File: src/rtl/led_event_blinker.sv
// Event-to-blink LED driver: one fixed ON/OFF blink per event, extra events queued.
// Optional LED_PWM_EN dims the ON phase with a free-running PWM counter.
module led_event_blinker #(
   parameter int ON_TIME  = 75000,
   parameter int OFF_TIME = 75000,
   parameter int CNT_W    = 17,
   parameter int PEND_W   = 4,
   parameter int PWM_W    = 4
) (
   input  logic              i_clk,
   input  logic              i_reset,
   input  logic              i_event,
   input  logic [PWM_W-1:0]  i_duty,
   output logic              o_led,
   output logic              o_busy,
   output logic [PEND_W-1:0] o_pending,
   output logic              o_overflow
);

   typedef enum logic [1:0] {S_IDLE, S_ON, S_OFF} state_t;

   state_t             r_state, w_state_nxt;
   logic [CNT_W-1:0]   r_timer, w_timer_nxt;
   logic [PEND_W-1:0]  r_pend;
   logic               r_ovf;
   logic               r_led, w_led_nxt;
   logic               w_start;
   logic               w_pwm_on;

`ifdef LED_PWM_EN
   logic [PWM_W-1:0]   r_pwm;
   logic [PWM_W-1:0]   w_pwm_nxt;

   // LED is registered, so compare against the count it will show with
   assign w_pwm_nxt = r_pwm + 1'b1;
   assign w_pwm_on  = (w_pwm_nxt < i_duty) || (&i_duty);

   always_ff @(posedge i_clk) begin
      if (i_reset) r_pwm <= '0;
      else         r_pwm <= w_pwm_nxt;
   end
`else
   logic w_unused_duty;
   assign w_unused_duty = ^i_duty;
   assign w_pwm_on      = 1'b1;
`endif

   always_ff @(posedge i_clk) begin
      if (i_reset) begin
         r_state <= S_IDLE;
         r_timer <= '0;
         r_led   <= 1'b0;
      end else begin
         r_state <= w_state_nxt;
         r_timer <= w_timer_nxt;
         r_led   <= w_led_nxt;
      end
   end

   always_comb begin
      w_state_nxt = r_state;
      w_timer_nxt = r_timer;
      w_start     = 1'b0;
      case (r_state)
         S_IDLE: if (r_pend != '0) begin
            w_state_nxt = S_ON;
            w_timer_nxt = CNT_W'(ON_TIME - 1);
            w_start     = 1'b1;
         end
         S_ON: if (r_timer != '0) begin
            w_timer_nxt = r_timer - 1'b1;
         end else begin
            w_state_nxt = S_OFF;
            w_timer_nxt = CNT_W'(OFF_TIME - 1);
         end
         S_OFF: if (r_timer != '0) begin
            w_timer_nxt = r_timer - 1'b1;
         end else if (r_pend != '0) begin
            w_state_nxt = S_ON;
            w_timer_nxt = CNT_W'(ON_TIME - 1);
            w_start     = 1'b1;
         end else begin
            w_state_nxt = S_IDLE;
         end
         default: w_state_nxt = S_IDLE;
      endcase
   end

   always_comb begin
      w_led_nxt = (w_state_nxt == S_ON) && w_pwm_on;
   end

   // Simultaneous event and blink start cancel out
   always_ff @(posedge i_clk) begin
      if (i_reset) begin
         r_pend <= '0;
         r_ovf  <= 1'b0;
      end else begin
         case ({i_event, w_start})
            2'b10: if (&r_pend) r_ovf <= 1'b1;
                   else         r_pend <= r_pend + 1'b1;
            2'b01: r_pend <= r_pend - 1'b1;
            default: ;
         endcase
      end
   end

   assign o_led      = r_led;
   assign o_busy     = (r_state != S_IDLE);
   assign o_pending  = r_pend;
   assign o_overflow = r_ovf;

endmodule

File: config.mk
export PLATFORM = ihp-sg13g2
export DESIGN_NAME = led_event_blinker
export DESIGN_NICKNAME = d
export VERILOG_FILES = /design/src/rtl/led_event_blinker.sv
export SDC_FILE = /design/constraint.sdc
export NUM_CORES = 1
export LEC_CHECK = 0
export BUFFER_PORTS_ARGS = -buffer_cell sg13g2_buf_4
export CAP_MARGIN = 10
export CORE_MARGIN = 24
export CORE_UTILIZATION = 40
export CTS_CLUSTER_DIAMETER = 40
export DETAILED_ROUTE_END_ITERATION = 8
export GPL_TIMING_DRIVEN = 1
export PLACE_DENSITY = 0.7
export SYNTH_ARGS = -nofsm -noshare
export SYNTH_HDL_FRONTEND = slang
export SYNTH_SLANG_ARGS = --single-unit
File: constraint.sdc
create_clock -name i_clk -period 1.12 [get_ports i_clk]
set_input_delay 0.168 -clock i_clk [delete_from_list [all_inputs] [get_ports i_clk]]
set_output_delay 0.168 -clock i_clk [all_outputs]
set_load 0.005 [all_outputs]
==> impl_metrics.env, run 1 <==
export IMPL_finalHoldViolCount=0
export IMPL_ys_flop_type="dfrbpq_1"
export IMPL_cap_violations=0
export IMPL_period_minus_slack_ns=1.217
export IMPL_yosys_warnings=1
export IMPL_place_congestion=0.4607
export IMPL_syn_area_sq_mm=0.003028
export IMPL_hold_class="primary input to flip-flop"
export IMPL_critical_path_class="flip-flop to flip-flop"
export IMPL_htreeDepth=2
export IMPL_grt_max_degree=9
export IMPL_p_leak_nw=208.4
export IMPL_cp_num_cells=6
export IMPL_grt_pass1_vias=1866
export IMPL_grt_pass1_wl_mm=10.93
export IMPL_regArea_sq_mm=0.001183
export IMPL_dr_first_iter_drc_count=123
export IMPL_fin_nets=332
export IMPL_cp_top_family="simple AND/OR/NAND/NOR gates"
export IMPL_io_pins=14
export IMPL_clockPowerShare_pct=8.4
export IMPL_insertion_delay_ns=0.20
export IMPL_drt_wl_total_mm=6.900
export IMPL_power_density_mw_per_mm2=1138
export IMPL_worst_slack_ns=-0.09733
export IMPL_multi_input_area_sq_mm=0.001760
export IMPL_vias_per_cell=5.868
export IMPL_die_h_um=135.0
export IMPL_ys_seq_area_share_pct=38.83
export IMPL_clk_pin_slew_ns=0.05
export IMPL_p_switching_mw=1.761
export IMPL_max_stage_delay_ns=0.25
export IMPL_worstPathCellList="nor4_2, and3_2, buf_1, a221oi_1, o21ai_1, a21oi_1"
export IMPL_crit_path_end_kind="flip-flop"
export IMPL_switching_share_pct=37.58
export IMPL_critPathRequiredTime_ns=1.20
export IMPL_ir_worst_vdd_v=0.008183
export IMPL_ys_types=32
export IMPL_cp_max_fo=5
export IMPL_drv_fanout=0
export IMPL_fillerInstances=433
export IMPL_grt_overflow_total=0
export IMPL_die_w_um=135.0
export IMPL_cp_slowest_cell="and3_2"
export IMPL_ys_ff_latch=24
export IMPL_crit_buf_inv=1
export IMPL_ant_nets=0
export IMPL_max_freq_mhz=821.5
export IMPL_setup_violations=23
export IMPL_start_util_pct=41.91
export IMPL_finalMaxSlewViolations=0
export IMPL_clock_sinks=24
export IMPL_core_sq_mm=0.007225
export IMPL_root_buffer="buf_4"
export IMPL_status="finished, violations left"
export IMPL_via_count=1913
export IMPL_rsz0062_at_grt="yes"
export IMPL_tritoncts="built"
export IMPL_grt_use_total_pct=5.191
export IMPL_antenna_cells=0
export IMPL_failed_checks="setup timing"
export IMPL_cp_arrival_ns=1.29
export IMPL_drc=0
export IMPL_synth_area_per_cell_sq_um=14.28
export IMPL_whs_ns=0.1437
export IMPL_total_power_mw=4.685
export IMPL_cts_inserted_buffers=5
export IMPL_tightest_slew_ns=0.2380
export IMPL_holdBufCountCts=0
export IMPL_portBuffers=9
export IMPL_internal_power_mw=2.924
export IMPL_antenna_found_initial=0
export IMPL_drive_above_1_share_pct=18.40
export IMPL_dieArea_sq_mm=0.01823
export IMPL_startpoint_type="flip-flop"
export IMPL_dp_hpwl_mm=5.106
export IMPL_first_pass_iters=4
export IMPL_area_growth_pct=35.89
export IMPL_clockBufferDepth=2
export IMPL_fin_crit_sh_pct=108.7
export IMPL_combPwrFrac_pct=56.8
export IMPL_whs_path_depth=2
export IMPL_max_slew_margin_pct=90.51
export IMPL_nWellTaps=0
export IMPL_clock_skew_ns=0.007515
export IMPL_wl_per_cell_um=21.17
export IMPL_reg2regPathDepth=6
export IMPL_rows=22
export IMPL_seq_power_share_pct=34.8
export IMPL_syn_inst=212
==> cells in the mapped netlist, types with 6 or more instances <==
cell type   n  area (sq um)
nor2_1     21         152.4
buf_1       8         58.06
nor3_1     13         117.9
a221oi_1   10         145.2
inv_1      14         76.20
nand2_1    12         87.09
dfrbpq_1   24          1176
a21oi_1    16         145.2
nand2b_1    6         54.43
a22oi_1     8         86.79
o21ai_1    20         181.4
nand3_1    14         127.0
nor4_1     11         119.8
==> layout by cell type (no fill, tap or decap), types with 10 or more instances in the layout <==
master and count:
a221oi_1 10, inv_1 14, nand3_1 14, tiehi 24
nand2_1 11, buf_4 17, nor3_1 11, dfrbpq_1 20
o21ai_1 20, nor2_1 18, a21oi_1 12, buf_1 69
buf_2 14
==> cells by family (layout without fill, tap and decap cells) <==
group,Yosys count,count (layout),share of synthesized area (%)
buf+inv,25,116,7.011
mux,3,3,1.798
simple gates,99,99,30.92
compound gates,57,57,19.76
flops,24,24,38.83
xor+xnor,3,3,1.438
other cells,1,24,0.2397
==> final cells by class <==
class	instances	share of cell area [%]
Tie cell	24	4.233
Clock buffer	8	2.293
Sequential cell	24	28.75
Inverter	14	1.852
Multi-Input combinational cell	162	42.77
Timing Repair Buffer	94	20.11
==> power by group through the flow <==
stage               Clock, mW  Combinational, mW  Sequential [mW]
global placement            0               2.29             1.63
detailed placement          0               2.32             1.64
global route            0.449               2.91             1.65
floorplan                   0               1.36             1.67
finish                  0.395               2.66             1.63
CTS                     0.414               2.52             1.63
==> what timing repair did <==
action	CTS	global route
endpoints found under the setup margin	24	25
setup buffers	6	6
resized for setup	14	6
cloned	0	0
pin swaps	18	10
==> metrics by stage <==
step / setup TNS [ns] / util (%) / cells / setup slack [ns] / cell area [sq um]
3_3_place_gp: -0.3995 / 52.76 / 306 / -0.04822 / 3812
6_report: -1.279 / 56.96 / 326 / -0.09733 / 4115
3_5_place_dp: -1.144 / 52.76 / 306 / -0.08316 / 3812
4_1_cts: -1.201 / 56.03 / 320 / -0.09355 / 4048
5_1_grt: -3.183 / 56.96 / 326 / -0.1848 / 4115
2_1_floorplan: -0.1385 / - / 235 / -0.06790 / 3255
==> state kept, by name (all words and copies together), names as in the netlist <==
| register | cells |
|---|---|
| r_timer | 17 |
| o_overflow | 1 |
| r_state | 2 |
| o_pending | 4 |
==> layer usage <==
| metal | global-route usage, % | routed length [um] | vias up |
|---|---|---|---|
| Metal4 | 0 | 331 | 2 |
| Metal5 | 0 | 5 | - |
| Metal3 | 8.235 | 2930 | 54 |
| Metal2 | 13.08 | 3633 | 854 |
| Metal1 | - | - | 1003 |
==> final timing paths <==
check                                start           end  slack (ns)
worst max-delay path            r_timer[3]  o_pending[3]        -0.1
worst min-delay path               i_reset    r_state[1]        0.14
worst min register to register  o_overflow    o_overflow        0.30
worst max register to register  r_timer[3]  o_pending[3]        -0.1
==> worst reg2reg max path, delay by kind of cell (launching register included) <==
| kind | cells | stage delay, ns |
|---|---|---|
| simple gates | 2 | 0.48 |
| flops | 1 | 0.19 |
| buf+inv | 1 | 0.09 |
| compound gates | 3 | 0.35 |
Note: power is estimated with default switching activity, not from simulation.
==> inputs of run 2 (changes only) <==
Settings changed: CORE_UTILIZATION 40 to 30, PLACE_DENSITY 0.7 to 0.57.
==> run 2 against run 1 <==
Critical endpoint is now r_timer[15]; non-clock buffer count grew 23; combinational power grew 5%; clock-buffer cell count is the same; setup slack gained 0.017 ns; total power grew 3.7%; the run still ends with setup timing unresolved; sequential power is essentially flat; routed wire length grew 2.9%; maximum frequency grew 1.4%; final area grew 5.6%; final cell count grew 7.1%.
==> impl_metrics.env, run 2 (same netlist as run 1, synthesis figures left out) <==
export IMPL_r2r_start="r_timer[1]"
export IMPL_final_cell_mix="91 x buf_1, 24 x tiehi, 20 x o21ai_1"
export IMPL_grt_max_degree=9
export IMPL_power_density_mw_per_mm2=1118
export IMPL_via_count=1936
export IMPL_reg2reg_to="r_timer[15]"
export IMPL_drt_wl_total_mm=7.101
export IMPL_wl_per_cell_um=20.35
export IMPL_rows=25
export IMPL_status="finished, violations left"
export IMPL_largest_reg_flops=17
export IMPL_finalMaxSlewViolations=0
export IMPL_clk_pin_slew_ns=0.05
export IMPL_grt_overflow_total=0
export IMPL_dp_hpwl_mm=5.391
export IMPL_whs_path_depth=4
export IMPL_rsz0062_at_grt="yes"
export IMPL_layout_commonest_cell="buf_1"
export IMPL_failed_checks="setup timing"
export IMPL_clock_skew_ns=0.004544
export IMPL_htreeDepth=2
export IMPL_pre_cts_ws_ns=-0.1156
export IMPL_top_register="r_timer"
export IMPL_fin_crit_sh_pct=107.2
export IMPL_cp_arrival_ns=1.28
export IMPL_max_stage_delay_ns=0.25
export IMPL_clockBufferDepth=2
export IMPL_setup_violations=21
export IMPL_fin_tns_setup_ns=-0.9788
export IMPL_critPathRequiredTime_ns=1.20
export IMPL_vias_per_cell=5.547
export IMPL_start_util_pct=31.94
export IMPL_io_pins=14
export IMPL_insertion_delay_ns=0.20
export IMPL_dpl_cell_area_sq_mm=0.003905
export IMPL_antenna_found_initial=0
export IMPL_portBuffers=9
export IMPL_first_pass_iters=4
export IMPL_crit_buf_inv=2
export IMPL_cp_slowest_cell="and3_2"
export IMPL_drc=0
export IMPL_cp_top_family="simple AND/OR/NAND/NOR gates"
export IMPL_cp_num_cells=7
export IMPL_finalHoldViolCount=0
export IMPL_crit_path_end_kind="flip-flop"
export IMPL_dieArea_sq_mm=0.02204
export IMPL_critical_path_class="flip-flop to flip-flop"
export IMPL_ir_worst_vdd_v=0.007130
export IMPL_die_h_um=148.5
export IMPL_grt_pass1_wl_mm=11.42
export IMPL_startpoint_type="flip-flop"
export IMPL_cap_violations=0
export IMPL_cts_inserted_buffers=5
export IMPL_fin_nets=355
export IMPL_grt_pass1_vias=2024
export IMPL_ant_nets=0
export IMPL_antenna_cells=0
export IMPL_multi_input_area_sq_mm=0.001804
export IMPL_worst_slack_ns=-0.08054
export IMPL_drive_above_1_share_pct=21.78
export IMPL_tritoncts="built"
export IMPL_core_sq_mm=0.009480
export IMPL_final_area_sq_mm=0.004345
export IMPL_r2r_setup_slack_ns=-0.08
export IMPL_p_leak_nw=340.5
export IMPL_nWellTaps=0
export IMPL_hold_end="o_pending[1]"
export IMPL_place_congestion=0.4733
export IMPL_clock_sinks=24
export IMPL_tightest_slew_ns=0.2382
export IMPL_whs_ns=0.2156
export IMPL_drv_fanout=0
export IMPL_regArea_sq_mm=0.001198
export IMPL_dr_first_iter_drc_count=89
export IMPL_max_freq_mhz=833.0
export IMPL_die_w_um=148.5
export IMPL_grt_use_total_pct=4.510
export IMPL_period_minus_slack_ns=1.201
export IMPL_fillerInstances=587
export IMPL_worstPathCellList="nor4_2, and3_2, buf_8, a21oi_2, buf_1, nand3_1, o21ai_1"
export IMPL_fin_util_pct=45.84
export IMPL_cp_max_fo=7
export IMPL_area_growth_pct=43.50
export IMPL_hold_class="primary input to flip-flop"
export IMPL_worstHoldStart="i_reset"
export IMPL_root_buffer="buf_4"
export IMPL_max_slew_margin_pct=90.50
export IMPL_reg2regPathDepth=7
-- run 2: cell count changes in the layout (fill, tap and decap cells not counted), moves of 2 or more --
cell	change
nor2_2	+2
buf_1	+22
nor3_1	-3
buf_4	-2
dfrbpq_1	-8
nor3_2	+3
buf_2	+2
dfrbpq_2	+8
nor2_1	-2
-- run 2: layout make-up --
type                    count  area share [%]
clock buffers               8           2.171
inverters                  14           1.754
multi-input cells         162           41.50
flip-flops and latches     24           27.56
tie cells                  24           4.008
repair buffers            117           23.01
-- run 2: routing by layer --
layer	part of all wire (%)	track usage [%]	wire, um	up-vias
Metal1	-	-	-	1053
Metal2	51	10.52	3646	849
Metal3	46	7.801	3247	34
Metal4	2.9	0	207	0
Metal5	0	0	0	-
-- run 2: tightest hold or removal path, stage by stage --
cell and delay (ns):
buf_4 0.08, nor2b_1 0.04, o21ai_1 0.04, o21ai_1 0.05
-- run 2: where the power goes --
part	internal, mW	switching (mW)
registers	1.52	0.133
logic	1.34	1.47
clock network	0.195	0.200
total	3.06	1.80
-- run 2: per-stage QoR --
step,power [mW],instances
floorplan,3.031,235
global placement,4.010,318
detailed placement,4.015,318
CTS,4.611,337
global route,5.236,349
finish,4.858,349
-- run 2: what timing repair did --
item                                    in CTS  in global routing
hold endpoints to repair                     0                  0
endpoints found under the setup margin      22                 25
pin swaps                                   19                 25
hold buffers                                 0                  0
setup buffers                               11                 12
resized for setup                           13                 24
-- run 2: worst max-delay path by stage --
stage | endpoint | slack, ns | start
finish | r_timer[15] | -0.08 | r_timer[1]
detailed placement | o_overflow | -0.12 | o_pending[1]
global placement | r_timer[3] | -0.1 | r_timer[1]
global route | r_timer[2] | -0.15 | r_timer[3]
floorplan | o_overflow | -0.07 | o_pending[3]
CTS | r_timer[13] | -0.07 | r_timer[3]
